File: config.mk
export PLATFORM = asap7
export DESIGN_NAME = recv_check_module
export DESIGN_NICKNAME = d
export VERILOG_FILES = /design/src/rtl/rx_chk_pkg.sv /design/src/rtl/recv_check_module.sv
export SDC_FILE = /design/constraint.sdc
export NUM_CORES = 1
export LEC_CHECK = 0
export BUFFER_PORTS_ARGS = -buffer_cell BUFx2_ASAP7_75t_R
export CAP_MARGIN = 20
export CORE_MARGIN = 0.75
export CORE_UTILIZATION = 35
export CORNER = BC
export CTS_BUF_LIST = BUFx2_ASAP7_75t_R BUFx4_ASAP7_75t_R BUFx8_ASAP7_75t_R
export CTS_CLUSTER_SIZE = 16
export DETAILED_ROUTE_END_ITERATION = 8
export SLEW_MARGIN = 20
export SYNTH_ARGS = -nofsm -noshare
export SYNTH_HDL_FRONTEND = slang
export SYNTH_SLANG_ARGS = --single-unit
export TNS_END_PERCENT = 30
File: constraint.sdc
# times in ps, capacitances in fF
create_clock -name clk -period 300 [get_ports clk]
set_clock_uncertainty 10 [all_clocks]
set_input_delay 60 -clock clk [delete_from_list [all_inputs] [get_ports clk]]
set_output_delay 60 -clock clk [all_outputs]
set_load 1 [all_outputs]
File: src/rtl/rx_chk_pkg.sv
// Shared definitions for the per-port receive checker: header field
// offsets, error codes and FSM state encodings.
package rx_chk_pkg;

  // Error codes reported on err_code (0 = no error recorded yet)
  localparam logic [2:0] ERR_NONE       = 3'd0;
  localparam logic [2:0] ERR_NO_SOP     = 3'd1;
  localparam logic [2:0] ERR_SOP_IN_PKT = 3'd2;
  localparam logic [2:0] ERR_SHORT      = 3'd3;
  localparam logic [2:0] ERR_LONG       = 3'd4;
  localparam logic [2:0] ERR_DEST       = 3'd5;
  localparam logic [2:0] ERR_DATA       = 3'd6;

  typedef enum logic [1:0] {
    ST_IDLE = 2'd0,
    ST_BODY = 2'd1,
    ST_DROP = 2'd2
  } rx_state_e;

  // Header layout, LSB first: dest | priority | length | 16-bit tag
  function automatic int hdr_prio_lsb(input int width_sel);
    return width_sel;
  endfunction

  function automatic int hdr_len_lsb(input int width_sel, input int width_prio);
    return width_sel + width_prio;
  endfunction

  function automatic int hdr_tag_lsb(input int width_sel, input int width_prio,
                                     input int width_len);
    return width_sel + width_prio + width_len;
  endfunction

endpackage

File: src/rtl/recv_check_module.sv
// Receive-side packet checker for one switch port: parses the header,
// verifies payload length/content and reports completion and errors.
module recv_check_module
  import rx_chk_pkg::*;
#(
  parameter int PORT_NUB_TOTAL  = 8,
  parameter int DATA_WIDTH      = 32,
  parameter int PRIORITY        = 8,
  parameter int DATA_LENGTH_MAX = 256,
  parameter int PORT_ID         = 0
) (
  input  logic                               clk,
  input  logic                               rst_n,
  input  logic                               rd_sop,
  input  logic                               rd_eop,
  input  logic                               rd_vld,
  input  logic [DATA_WIDTH-1:0]              rd_data,
  input  logic                               hold,
  output logic                               ready,
  output logic                               pkt_done,
  output logic                               pkt_error,
  output logic [2:0]                         err_code,
  output logic [$clog2(DATA_LENGTH_MAX)-1:0] pkt_length,
  output logic [$clog2(PRIORITY)-1:0]        pkt_priority,
  output logic [15:0]                        pkt_cnt,
  output logic [15:0]                        err_cnt
);

  localparam int WIDTH_SEL      = $clog2(PORT_NUB_TOTAL);
  localparam int WIDTH_PRIORITY = $clog2(PRIORITY);
  localparam int WIDTH_LENGTH   = $clog2(DATA_LENGTH_MAX);
  localparam int PRIO_LSB       = hdr_prio_lsb(WIDTH_SEL);
  localparam int LEN_LSB        = hdr_len_lsb(WIDTH_SEL, WIDTH_PRIORITY);
  // One extra bit so the index can reach 'length' without wrapping
  localparam int IDX_W          = WIDTH_LENGTH + 1;

  rx_state_e                 state_q, state_d;
  logic [IDX_W-1:0]          idx_q, idx_d;
  logic [WIDTH_LENGTH-1:0]   hdr_len_q, hdr_len_d;
  logic [WIDTH_PRIORITY-1:0] hdr_prio_q, hdr_prio_d;
  logic                      ready_q;
  logic                      done_q, done_d;
  logic                      error_q, error_d;
  logic [2:0]                code_q, code_d;
  logic [WIDTH_LENGTH-1:0]   len_out_q, len_out_d;
  logic [WIDTH_PRIORITY-1:0] prio_out_q, prio_out_d;
  logic [15:0]               pkt_cnt_q, pkt_cnt_d;
  logic [15:0]               err_cnt_q, err_cnt_d;

  logic [WIDTH_SEL-1:0]      beat_dest;
  logic [WIDTH_PRIORITY-1:0] beat_prio;
  logic [WIDTH_LENGTH-1:0]   beat_len;
  logic                      dest_ok;
  logic                      data_ok;
  logic [IDX_W-1:0]          len_ext;
  logic                      take_hdr;
  logic                      sop_in_pkt;
  logic                      pkt_good;
  logic [2:0]                new_err;

  assign beat_dest = rd_data[WIDTH_SEL-1:0];
  assign beat_prio = rd_data[PRIO_LSB +: WIDTH_PRIORITY];
  assign beat_len  = rd_data[LEN_LSB +: WIDTH_LENGTH];
  assign dest_ok   = (beat_dest == WIDTH_SEL'(PORT_ID));
  assign data_ok   = (rd_data == DATA_WIDTH'(idx_q));
  assign len_ext   = {1'b0, hdr_len_q};

  // Ready is advisory only: a registered copy of the inverted hold request
  always_ff @(posedge clk or negedge rst_n) begin
    if (!rst_n) ready_q <= 1'b0;
    else        ready_q <= ~hold;
  end

  // Next-state, error classification and report generation for one beat
  always_comb begin
    state_d    = state_q;
    idx_d      = idx_q;
    hdr_len_d  = hdr_len_q;
    hdr_prio_d = hdr_prio_q;
    done_d     = 1'b0;
    error_d    = 1'b0;
    code_d     = code_q;
    len_out_d  = len_out_q;
    prio_out_d = prio_out_q;
    take_hdr   = 1'b0;
    sop_in_pkt = 1'b0;
    pkt_good   = 1'b0;
    new_err    = ERR_NONE;
    if (rd_vld) begin
      case (state_q)
        ST_IDLE: begin
          if (rd_sop) take_hdr = 1'b1;
          else        new_err  = ERR_NO_SOP;
        end
        ST_BODY: begin
          if (rd_sop) begin
            take_hdr   = 1'b1;
            sop_in_pkt = 1'b1;
          end else if (idx_q == len_ext || !data_ok) begin
            // Overrun takes precedence; either way the rest is discarded
            new_err = (idx_q == len_ext) ? ERR_LONG : ERR_DATA;
            done_d  = rd_eop;
            state_d = rd_eop ? ST_IDLE : ST_DROP;
          end else if (rd_eop) begin
            done_d  = 1'b1;
            state_d = ST_IDLE;
            if (idx_q == len_ext - IDX_W'(1)) pkt_good = 1'b1;
            else                              new_err  = ERR_SHORT;
          end else begin
            idx_d = idx_q + IDX_W'(1);
          end
        end
        ST_DROP: begin
          if (rd_sop) begin
            take_hdr   = 1'b1;
            sop_in_pkt = 1'b1;
          end else if (rd_eop) begin
            done_d  = 1'b1;
            state_d = ST_IDLE;
          end
        end
        default: state_d = ST_IDLE;
      endcase

      // A sop beat always opens a new packet, whatever state it arrived in
      if (take_hdr) begin
        hdr_len_d  = beat_len;
        hdr_prio_d = beat_prio;
        idx_d      = '0;
        if (!dest_ok) begin
          new_err = ERR_DEST;
          done_d  = rd_eop;
          state_d = rd_eop ? ST_IDLE : ST_DROP;
        end else if (rd_eop) begin
          done_d  = 1'b1;
          state_d = ST_IDLE;
          if (beat_len == '0) pkt_good = 1'b1;
          else                new_err  = ERR_SHORT;
        end else begin
          state_d = ST_BODY;
        end
      end

      // SOP_IN_PKT belongs to the aborted packet and wins the single report slot
      if (sop_in_pkt) begin
        error_d = 1'b1;
        code_d  = ERR_SOP_IN_PKT;
      end else if (new_err != ERR_NONE) begin
        error_d = 1'b1;
        code_d  = new_err;
      end

      if (done_d) begin
        len_out_d  = hdr_len_d;
        prio_out_d = hdr_prio_d;
      end
    end
    pkt_cnt_d = (pkt_good && pkt_cnt_q != 16'hFFFF) ? pkt_cnt_q + 16'd1 : pkt_cnt_q;
    err_cnt_d = (error_d && err_cnt_q != 16'hFFFF) ? err_cnt_q + 16'd1 : err_cnt_q;
  end

  // State, header and report registers
  always_ff @(posedge clk or negedge rst_n) begin
    if (!rst_n) begin
      state_q    <= ST_IDLE;
      idx_q      <= '0;
      hdr_len_q  <= '0;
      hdr_prio_q <= '0;
      done_q     <= 1'b0;
      error_q    <= 1'b0;
      code_q     <= ERR_NONE;
      len_out_q  <= '0;
      prio_out_q <= '0;
      pkt_cnt_q  <= '0;
      err_cnt_q  <= '0;
    end else begin
      state_q    <= state_d;
      idx_q      <= idx_d;
      hdr_len_q  <= hdr_len_d;
      hdr_prio_q <= hdr_prio_d;
      done_q     <= done_d;
      error_q    <= error_d;
      code_q     <= code_d;
      len_out_q  <= len_out_d;
      prio_out_q <= prio_out_d;
      pkt_cnt_q  <= pkt_cnt_d;
      err_cnt_q  <= err_cnt_d;
    end
  end

  assign ready        = ready_q;
  assign pkt_done     = done_q;
  assign pkt_error    = error_q;
  assign err_code     = code_q;
  assign pkt_length   = len_out_q;
  assign pkt_priority = prio_out_q;
  assign pkt_cnt      = pkt_cnt_q;
  assign err_cnt      = err_cnt_q;

endmodule

==> results.md, run 1 <==
- Pre-antenna DRT Iters: 3
- Placer congestion estimate: 0.562
- Area of the core: 176 um2
- Pre-CTS setup slack: -36.8 ps
- DRT iter0 DRCs: 102
- Lkg Pwr: 45.0 nW
- Die area: 222 um2
- CTS tree: done
- Reg2reg start: idx_q[7]
- Area growth syn-to-layout: 27.0%
- Vias: 4745
- Most common cell after layout, fill and taps aside: BUFx2
- GR Layer Usage M2: 16.3%
- Num Clock Sinks: 71
- Die width: 14.9 um
- Initial core utilization: 35.6%
- # hold bufs at CTS: 0
- Port bufs: 86
- Crit share post-route: 98.1%
- Gate power share: 37.2%
- Num rows: 49
- Syn Inst Count: 448
- Largest net degree at the start of global routing: 33
- I/O pin count: 87
- TritonCTS Buffers: 9
- Most frequent cells in the layout: BUFx2 (86), INVx1 (74), DFFASRHQNx1 (71), TIEHIx1 (71), BUFx3 (47)
- Die height: 14.9 um
- Drt wl/cell: 1.79 um
- FF-to-FF path depth: 10
- Total power draw: 1.08 mW
- Worst-skew pair later-pin latency: 48 ps
- Fin nets: 684
- GRT Util Overall: 7.37%
- Hold_ws: 4.30 ps
- CTS clk-pin slew, worst paths: 18 ps
- Share of layout cells above drive strength 1: 39.4%
- Pint: 709 uW
- Max clock buf depth: 2
- Worst path arrival time: 318 ps
- Number of synthesized register bits: 71
- PnR worst setup slack: 5.66 ps
- Htree depth: 3
- Fmax: 3400 MHz
- Yosys cell types: 38
- Critical R2R Capture: pkt_cnt[8]
- Measured slew at the worst slew-check pin: 118 ps
- Vias per Instance: 6.34
- Hold Path Cell Cnt: 2
- Max transition margin: 63.3%
- CP endpoint kind: flip-flop
- Seq/Total Area, Yosys: 42.9%
- Power Density: 13500 mW/mm2
- M3 Use GR: 14.9%
- Endpoints failing setup: 0
- Ys Warns: 1
- Worst reg2reg setup slack: 6 ps
- Hold Path Sink: ready
- Seq pwr share: 41.6%
- Syn_area_per_cell: 0.140 um2
- Placed wire-length estimate: 1.05 mm
- GR peak layer: M2
- RSZ-0062 raised after global routing: true
- Placed Cells: 732
- Fin crit period: 294 ps
- First-pass GRT wire length: 2.12 mm
- Crit start category: flip-flop
- Hold/Removal Path Class: primary input to flip-flop
- Netlist Area Pre-Place: 62.8 um2
- Number of global-route vias before repair: 4490
- Non-Filler Instances: 748
- Grt M4 use: 1.73%
- Critical path class: flip-flop to flip-flop
- Ant diodes: 0
- Endpoints failing hold: 0
- Max IR drop VDD: 0.00359 V
- Hold path startpoint: hold
- Clock root buffer: BUFx4
- Clock power share: 21.2%
- DRC: 0
- GRT overflow: 0
- Status: complete, no violations
- Post-DRT Antenna Nets: 0
- Final Max Slew Viols: 0
- Total of max-cap violations: 0
- Net Switching: 369 uW
- Required time of the critical path: 323 ps
- WL final: 1.34 mm
- Setup TNS: 0 ps
- CP max FO: 13
- Switch share: 34.2%
[flip-flops by register name (all words and copies together) (netlist names)]
register,cells
err_code,3
ready,1
hdr_prio_q,3
pkt_length,8
pkt_cnt,16
pkt_error,1
pkt_priority,3
idx_q,9
pkt_done,1
state_q,2
hdr_len_q,8
err_cnt,16
[critical path, cell delays in order (launching register included)]
cell and delay [ps]:
DFFASRHQNx1 50, XNOR2x1 19, OR4x1 33, OR3x1 26, OR3x2 27, BUFx6f 14, NOR2x1 8, AO32x1 20
BUFx6f 17, AND5x1 31, XNOR2x2 22
[layer usage]
layer,vias up,wire length [um]
M1,1821,-
M2,2641,543
M3,227,663
M4,56,80
M5,0,54
M6,0,0
M7,-,0
[stage by stage]
step	area, um2	util, %
floorplan	65.9	-
global placement	77.9	44.2
detailed placement	77.9	44.2
CTS	79.4	45.0
global route	79.8	45.2
finish	79.8	45.2
[logic make-up after synthesis]
| logic type | count (synthesis) | share of synthesized area (%) |
|---|---|---|
| and+or+nand+nor | 153 | 23.1 |
| other | 1 | 0.0696 |
| xor gates and xnor gates | 49 | 12.5 |
| AOI/OAI and AO/OA | 80 | 13.7 |
| DFF | 71 | 42.9 |
| buffers and inverters | 94 | 7.73 |
[power groups by stage]
stage / sequential [mW] / clock, mW / combinational [mW]
finish: 0.449 / 0.229 / 0.401
global route: 0.454 / 0.246 / 0.421
CTS: 0.449 / 0.235 / 0.400
detailed placement: 0.458 / 0 / 0.398
global placement: 0.457 / 0 / 0.396
floorplan: 0.458 / 0 / 0.257
[timing repair]
item | 4_1_cts | 5_1_grt
resized for setup | 1 | 1
pin swaps | 0 | 3
setup endpoints to repair | 1 | 14
setup buffers | 0 | 0
gates cloned | 0 | 1
[synth_stat cells, drive strengths merged]
cell type,instances,share of area [%]
XNOR2,40,10
NOR3,1,0.26
XOR2,9,2.3
OR5,6,1.1
NAND2,21,2.9
AND3,31,4.3
AO32,1,0.19
AO221,1,0.23
AND4,16,2.6
AOI21,15,2.8
OAI21,5,0.93
OR3,16,2.4
AND2,13,1.8
NAND3,2,0.51
OA211,16,3.0
AO21,29,4.1
TIEHI,1,0.070
OR2,6,0.88
NOR2,24,3.3
OA21,9,1.5
DFFASRHQN,71,43
OA31,1,0.35
AO22,1,0.21
INV,74,5.2
OAI22,1,0.23
AOI211,1,0.28
BUF,20,2.6
AND5,6,1.1
OR4,11,1.8
[area by class of cell]
cell class	instances	area (um2)
clock buffer	10	1.09
clock inverter	5	0.394
fill	892	96.7
inverter	74	3.24
multi-input combinational	283	31.3
sequential	71	26.9
tap	98	2.86
tie	71	3.11
timing repair buffer	136	10.8
[worst max path at each step]
| stage | startpoint | to | slack, ps |
|---|---|---|---|
| 2_1_floorplan | rd_data[11] | idx_q[2] | -7 |
| 3_3_place_gp | rd_data[11] | idx_q[2] | -33 |
| 3_5_place_dp | rd_data[11] | idx_q[2] | -37 |
| 4_1_cts | hdr_len_q[1] | err_cnt[14] | 0.8 |
| 5_1_grt | idx_q[7] | pkt_cnt[8] | -1 |
| 6_report | idx_q[7] | pkt_cnt[8] | 6 |
No activity file was read; power rests on OpenSTA's default activity.
==> run 2, diff against run 1 <==
ABC_AREA = 1   (was default)
CAP_MARGIN = default   (was 20)
==> run 2 against run 1 <==
  * Clock-buffer cell count decreased by 1
  * Critical path depth increased by 1
  * Combinational power increased by 43%
  * Synthesized cell count increased by 55%
  * Design area increased by 34%
  * Sequential power decreased by 17%
  * Via count increased by 32%
  * Worst setup slack improved by 2.0 ps
  * Register-to-register slack improved by 2 ps
  * Area after synthesis increased by 43%
  * Sequential share of layout area decreased by 8.6 points
  * Core utilization decreased by 3.2 points
  * Critical path type unchanged
  * Critical endpoint is now idx_q[6]
==> results.md, run 2 <==
- CTS tree: done
- Placer congestion estimate: 0.576 (+2.6%)
- Max transition margin: 67.4% (+4.2 points)
- Total power draw: 1.18 mW (+9.0%)
- Pre-antenna DRT Iters: 2 (-1)
- Yosys top cell area share: 29.9% (-13 points)
- Placed wire-length estimate: 1.46 mm (+39%)
- Endpoints failing hold: 0 (unchanged)
- TritonCTS Buffers: 9 (unchanged)
- Xor and xnor area share after synthesis: 8.75% (-3.8 points)
- Clock root buffer: BUFx4
- Area growth syn-to-layout: 18.9%
- Syn_area_per_cell: 0.129 um2 (-7.8%)
- Fmax: 3420 MHz (+0.67%)
- Yosys cell types: 41 (+7.9%)
- Drt wl/cell: 1.78 um (-0.94%)
- Worst reg2reg setup slack: 8 ps (+2 ps)
- WL final: 1.80 mm (+34%)
- Largest net degree at the start of global routing: 28 (-15%)
- Number of synthesized register bits: 71 (unchanged)
- CTS clk-pin slew, worst paths: 20 ps (+2 ps)
- Syn Inst Count: 696 (+55%)
- Measured slew at the worst slew-check pin: 104 ps (-13.3 ps)
- I/O pin count: 87 (unchanged)
- GRT Util Overall: 7.34% (-0.033 points)
- Fin nets: 930 (+36%)
- Initial core utilization: 35.3% (-0.25 points)
- CP endpoint kind: flip-flop
- Final Max Slew Viols: 0 (unchanged)
- Worst-skew pair later-pin latency: 49 ps (about the same)
- Die width: 17.5 um (+18%)
- Required time of the critical path: 326 ps (+3 ps)
- Post-DRT Antenna Nets: 0 (unchanged)
- Largest family of logic cells by synthesized area: simple AND/OR/NAND/NOR gates
- Crit share post-route: 97.5% (-0.66 points)
- Most frequent cells in the layout: NOR2x1 (104), NAND2x1 (97), INVx1 (91)
- Yosys top cell by area: DFFASRHQNx1
- Number of global-route vias before repair: 5664 (+26%)
- Num Clock Sinks: 71 (unchanged)
- Die height: 17.5 um (+18%)
- Worst path arrival time: 318 ps (about the same)
- Netlist Area Pre-Place: 90.0 um2 (+43%)
- Adder-cell share of the synthesized area: 0% (unchanged)
- GRT overflow: 0 (unchanged)
- Most frequent cells after synthesis: NOR2x1 (104), NAND2x1 (98), INVx1 (91)
- Total of max-cap violations: 0 (unchanged)
- Top_reg_cell synth: DFFASRHQNx1
- Port bufs: 86 (unchanged)
- Fin crit period: 292 ps (-1.97 ps)
- Max clock buf depth: 2 (unchanged)
- First-pass GRT wire length: 2.84 mm (+34%)
- Finished Cell Area: 107 um2 (+34%)
- Max IR drop VDD: 0.00382 V (+6.3%)
- Vias per Instance: 6.18 (-2.6%)
- Lkg Pwr: 59.5 nW (+32%)
- Die area: 307 um2 (+39%)
- Endpoints failing setup: 0 (unchanged)
- Ys Warns: 1 (unchanged)
- Complex-gate fraction of the synthesized area: 14.2% (+0.52 points)
- Most common cell after layout, fill and taps aside: NOR2x1
- Ant diodes: 0 (unchanged)
- Vias: 6272 (+32%)
- Status: complete, no violations
- Num rows: 59 (+20%)
- CP max FO: 7 (-6)
- DRC: 0 (unchanged)
- Top cells by area, synth: DFFASRHQNx1 (30%), NOR2x1 (10%), NAND2x1 (9.5%), NAND3x1 (7.7%), XOR2x2 (6.1%)
- Fraction of registers with async set/reset: 100% (unchanged)
- Hold/Removal Path Class: primary input to async pin
- Area of the core: 255 um2 (+44%)
- Post-synthesis simple-gate area fraction: 38.1% (+15 points)
- Share of layout cells above drive strength 1: 31.8% (-7.6 points)
- Crit start category: flip-flop
- Seq/Total Area, Yosys: 29.9% (-13 points)
- Reg2reg start: hdr_len_q[1]
- Critical path class: flip-flop to flip-flop
- CP startpoint: hdr_len_q[1]
- Power Density: 11000 mW/mm2 (-19%)
- Placed Area: 103 um2 (+33%)
- Htree depth: 3 (unchanged)
- DRT iter0 DRCs: 64 (-37%)
- Most numerous cell in the Yosys netlist: NOR2x1
run 2: changes by cell type in the layout (fill, tap and decap cells not counted), moves of 8 or more:
cell and delta:
INVx2 +8, NOR2x1 +80, OA211x2 -10, INVx1 +17, AND4x1 -13, NAND2x1 +76, AND3x1 -9, OR3x1 -9
OAI21x1 +36, XNOR2x2 -25, XOR2x2 +25, NAND3x1 +41, NAND2x2 +15
run 2: timing repair:
item,4_1_cts,5_1_grt
endpoints found under the hold margin,1,0
setup buffers,0,17
gates resized for setup,0,5
hold buffers,1,0
endpoints found under the setup margin,0,23
run 2: per-stage QoR:
step | hold WS, ps | TNS [ps] | util (%) | instances | worst slack (ps)
detailed placement | 28.5 | 0 | 40.6 | 980 | 1.17
global placement | 28.3 | 0 | 40.6 | 980 | 2.59
global route | 9.15 | -0.664 | 42.0 | 1015 | -0.413
finish | 12.6 | 0 | 42.0 | 1015 | 7.63
floorplan | 26.9 | 0 | - | 766 | 1.20
CTS | 11.1 | 0 | 41.3 | 997 | 5.89
run 2: layer usage:
| metal | wire length, um | vias to the layer above | global-route usage [%] |
|---|---|---|---|
| M1 | - | 2503 | - |
| M2 | 747 | 3476 | 17.5 |
| M3 | 880 | 256 | 14.5 |
| M4 | 123 | 37 | 1.88 |
| M5 | 51 | 0 | 1.93 |
| M6 | 0 | 0 | 0 |
| M7 | 0 | - | 0 |
run 2: power by group:
group	switching, mW	leakage, nW	internal [mW]
combinational	0.308	50.7	0.264
sequential	0.0411	7.67	0.331
clock	0.146	1.09	0.0852
total	0.496	59.5	0.680
run 2: cell type report:
type | count | area, um2
Tie cell | 71 | 3.11
Fill cell | 1333 | 148
Inverter | 101 | 4.64
Timing Repair Buffer | 146 | 12.1
Clock buffer | 9 | 0.919
Sequential cell | 71 | 26.9
Multi-Input combinational cell | 492 | 55.1
Tap cell | 118 | 3.44
Clock inverter | 7 | 0.773
run 2: cells by family (layout without fill, tap and decap cells):
kind of cell    after synthesis  count (layout)
other cells                   1              71
flops                        71              71
simple gates                325             325
xor+xnor                     49              49
compound gates              118             118
buf+inv                     132             263
run 2: path summary, 6_finish.rpt:
path,to,cells after the start
max,idx_q[6],11
min,err_cnt[15],1
max reg2reg,idx_q[6],11
min reg2reg,err_code[1],1
max in group asynchronous,hdr_prio_q[0],2
min in group clk,ready,3
run 2: worst max-delay path: stages (launching register included):
cell	delay [ps]
DFFASRHQNx1	58
BUFx3	21
XOR2x2	31
NOR3x1	18
AND3x1	18
NOR2x1	15
AND3x1	27
AOI21x1	10
INVx1	24
NAND2x1	14
NAND2x1	10
AND3x1	19
==> run 3, diff against run 2 <==
PLACE_DENSITY_LB_ADDON = 0.08   (was default)
==> run 3 against run 2 <==
  * Clock-buffer cell count rose by 1
  * Sequential power barely moved
  * Global-route usage rose by 0.52 points
  * Cell count fell by 0.39%
  * Clock power rose by 5%
  * Design area fell by 0.12%
  * First-iteration DRC count rose by 66%
  * Worst hold slack got worse by 0.22 ps
  * Critical path depth rose by 2
  * Die area did not move
  * Via count rose by 2.2%
  * Non-clock buffer count fell by 4
  * Critical path type unchanged
  * Largest cell class unchanged
  * Highest routed layer unchanged
==> results.md, run 3 (synthesis results as in run 2) <==
- GRT overflow: 0 (unchanged)
- Port bufs: 86 (unchanged)
- Vias per Instance: 6.34 (+2.6%)
- Share of layout cells above drive strength 1: 31.7% (-0.082 points)
- Final Core Density: 42.0% (-0.052 points)
- Number of global-route vias before repair: 6137 (+8.4%)
- Critical R2R Capture: err_cnt[7]
- Critical path class: flip-flop to flip-flop
- Vias: 6410 (+2.2%)
- Fin nets: 926 (-0.43%)
- Area growth syn-to-layout: 18.7%
- Total of max-cap violations: 0 (unchanged)
- First-pass GRT wire length: 3.06 mm (+7.8%)
- Hold/Removal Path Class: primary input to flip-flop
- Post-DRT Antenna Nets: 0 (unchanged)
- Final Max Slew Viols: 0 (unchanged)
- Lkg Pwr: 59.3 nW (-0.20%)
- Pre-antenna DRT Iters: 4 (+2)
- M4 WL: 92 um (-25%)
- Setup TNS: 0 ps (unchanged)
- Area of the core: 255 um2 (unchanged)
- Required time of the critical path: 326 ps (about the same)
- Fillers: 1337 (+0.30%)
- Hold Path Sink: ready
- Pre-CTS setup slack: 2.12 ps (+0.953 ps)
- I/O pin count: 87 (unchanged)
- GRT Util Overall: 7.86% (+0.52 points)
- Slowest stage cell, crit path: DFFASRHQNx1
- PnR worst setup slack: 10.3 ps (+2.62 ps)
- CP cell instances: NAND2x2 > NOR2x2 > NAND2x2 > NOR2x2 > AO21x2 > NAND3x1 > NOR2x2 > OAI21x1 > NOR2x1 > AOI21x1 > BUFx6f > NAND3x1 > NAND2x2
- Gate power share: 47.8% (-0.9 points)
- Placed Area: 104 um2 (+0.59%)
- DR WL M3: 1.00 mm (+14%)
- Crit start category: flip-flop
- Clock root buffer: BUFx4
- Ant diodes: 0 (unchanged)
- Placer congestion estimate: 0.604 (+4.7%)
- Worst reg2reg setup slack: 10 ps (+3 ps)
- Endpoints failing setup: 0 (unchanged)
- Largest net degree at the start of global routing: 32 (+14%)
- CP max FO: 10 (+3)
- WL final: 1.94 mm (+7.6%)
- Die width: 17.5 um (unchanged)
- Fin crit period: 290 ps (-2.62 ps)
- Switch share: 42.7% (+0.49 points)
- CTS clk-pin slew, worst paths: 21 ps (about the same)
- Htree depth: 3 (unchanged)
- Placed wire-length estimate: 1.56 mm (+6.8%)
- Drt wl/cell: 1.92 um (+8.1%)
- Max IR drop VDD: 0.00335 V (-12%)
- RSZ-0062 raised after global routing: true
- Net Switching: 504 uW (+1.6%)
- Finished Cell Area: 107 um2 (-0.12%)
- CP peak stage delay: 56 ps (-2 ps)
- Most frequent cells in the layout: NOR2x1 (103), NAND2x1 (98), INVx1 (89)
- Die height: 17.5 um (unchanged)
- TritonCTS Buffers: 9 (unchanged)
- Power Density: 11100 mW/mm2 (+0.58%)
- Reg2reg start: hdr_len_q[0]
- Num Clock Sinks: 71 (unchanged)
- Measured slew at the worst slew-check pin: 114 ps (+9.77 ps)
- Hold Path Cell Cnt: 3
- Total power draw: 1.18 mW (+0.46%)
- Fmax: 3450 MHz (+0.91%)
- Max clock buf depth: 2 (unchanged)
- DRT iter0 DRCs: 106 (+66%)
- Status: complete, no violations
- Worst path arrival time: 315 ps (-3 ps)
- Die area: 307 um2 (unchanged)
- Top layer reached by signal wires: M5
- CTS tree: done
- Max transition margin: 64.4% (-3.1 points)
- M2 wire length: 774 um (+3.6%)
- Seq pwr share: 31.6% (about the same)
- Endpoints failing hold: 0 (unchanged)
- Most common cell after layout, fill and taps aside: NOR2x1
- Crit share post-route: 96.6% (-0.87 points)
- FF-to-FF path depth: 13 (+2)
- Clock power share: 20.6% (+0.9 points)
- CP endpoint kind: flip-flop
- Num rows: 59 (unchanged)
- Initial core utilization: 35.3% (unchanged)
- Worst-skew pair later-pin latency: 50 ps (about the same)
- Pint: 677 uW (-0.40%)
- Hold path startpoint: hold
- DRC: 0 (unchanged)
==> run 3: what timing repair did <==
action	CTS	global route
hold endpoints to repair	1	0
setup buffers	0	9
gates resized for setup	0	3
endpoints found under the setup margin	0	29
hold buffers	1	0
==> run 3: how the worst max path moves through the flow <==
stage          slack [ps]  depth (start not counted)         end         start
2_1_floorplan           1                         16  err_cnt[7]    rd_data[0]
3_3_place_gp            3                         15  err_cnt[8]   rd_data[11]
3_5_place_dp            2                         15  err_cnt[7]   rd_data[11]
4_1_cts                 4                         13  err_cnt[7]  hdr_len_q[1]
5_1_grt                -1                         13  err_cnt[7]  hdr_len_q[0]
6_report               10                         13  err_cnt[7]  hdr_len_q[0]
==> run 3: layer usage <==
layer / track usage, % / vias up
M4: 1.57 / 76
M3: 16.9 / 251
M2: 17.7 / 3588
M1: - / 2495
M5: 1.96 / 0
M6: 0 / 0
M7: 0 / -
==> run 3: stage by stage <==
stage               std cells  hold WS [ps]
global placement          985          28.2
global route             1011          9.90
finish                   1011          12.4
detailed placement        985          28.6
CTS                      1002          10.9
floorplan                 766          26.9
==> run 3: critical path: cells and delay by family, from the launching register on <==
kind	cells	cell delay, ps
buffers and inverters	1	21
AO/OA/AOI/OAI	3	56
AND/OR/NAND/NOR	9	126
flip-flops	1	56
==> run 3: cell type report <==
type                            count  area, um2  share of cell area (%)
Multi-Input combinational cell    492       55.1                    51.5
Sequential cell                    71       26.9                    25.2
Timing Repair Buffer              142       11.9                    11.1
Inverter                          101       4.67                    4.37
Tap cell                          118       3.44                    3.22
Tie cell                           71       3.11                    2.91
Clock buffer                       10      0.991                   0.928
Clock inverter                      6      0.744                   0.696
==> run 3: power groups by stage <==
stage	Sequential [mW]	Combinational [mW]	Clock, mW
CTS	0.375	0.564	0.249
floorplan	0.368	0.451	0
detailed placement	0.383	0.563	0
global placement	0.383	0.559	0
global route	0.377	0.594	0.260
finish	0.373	0.564	0.243
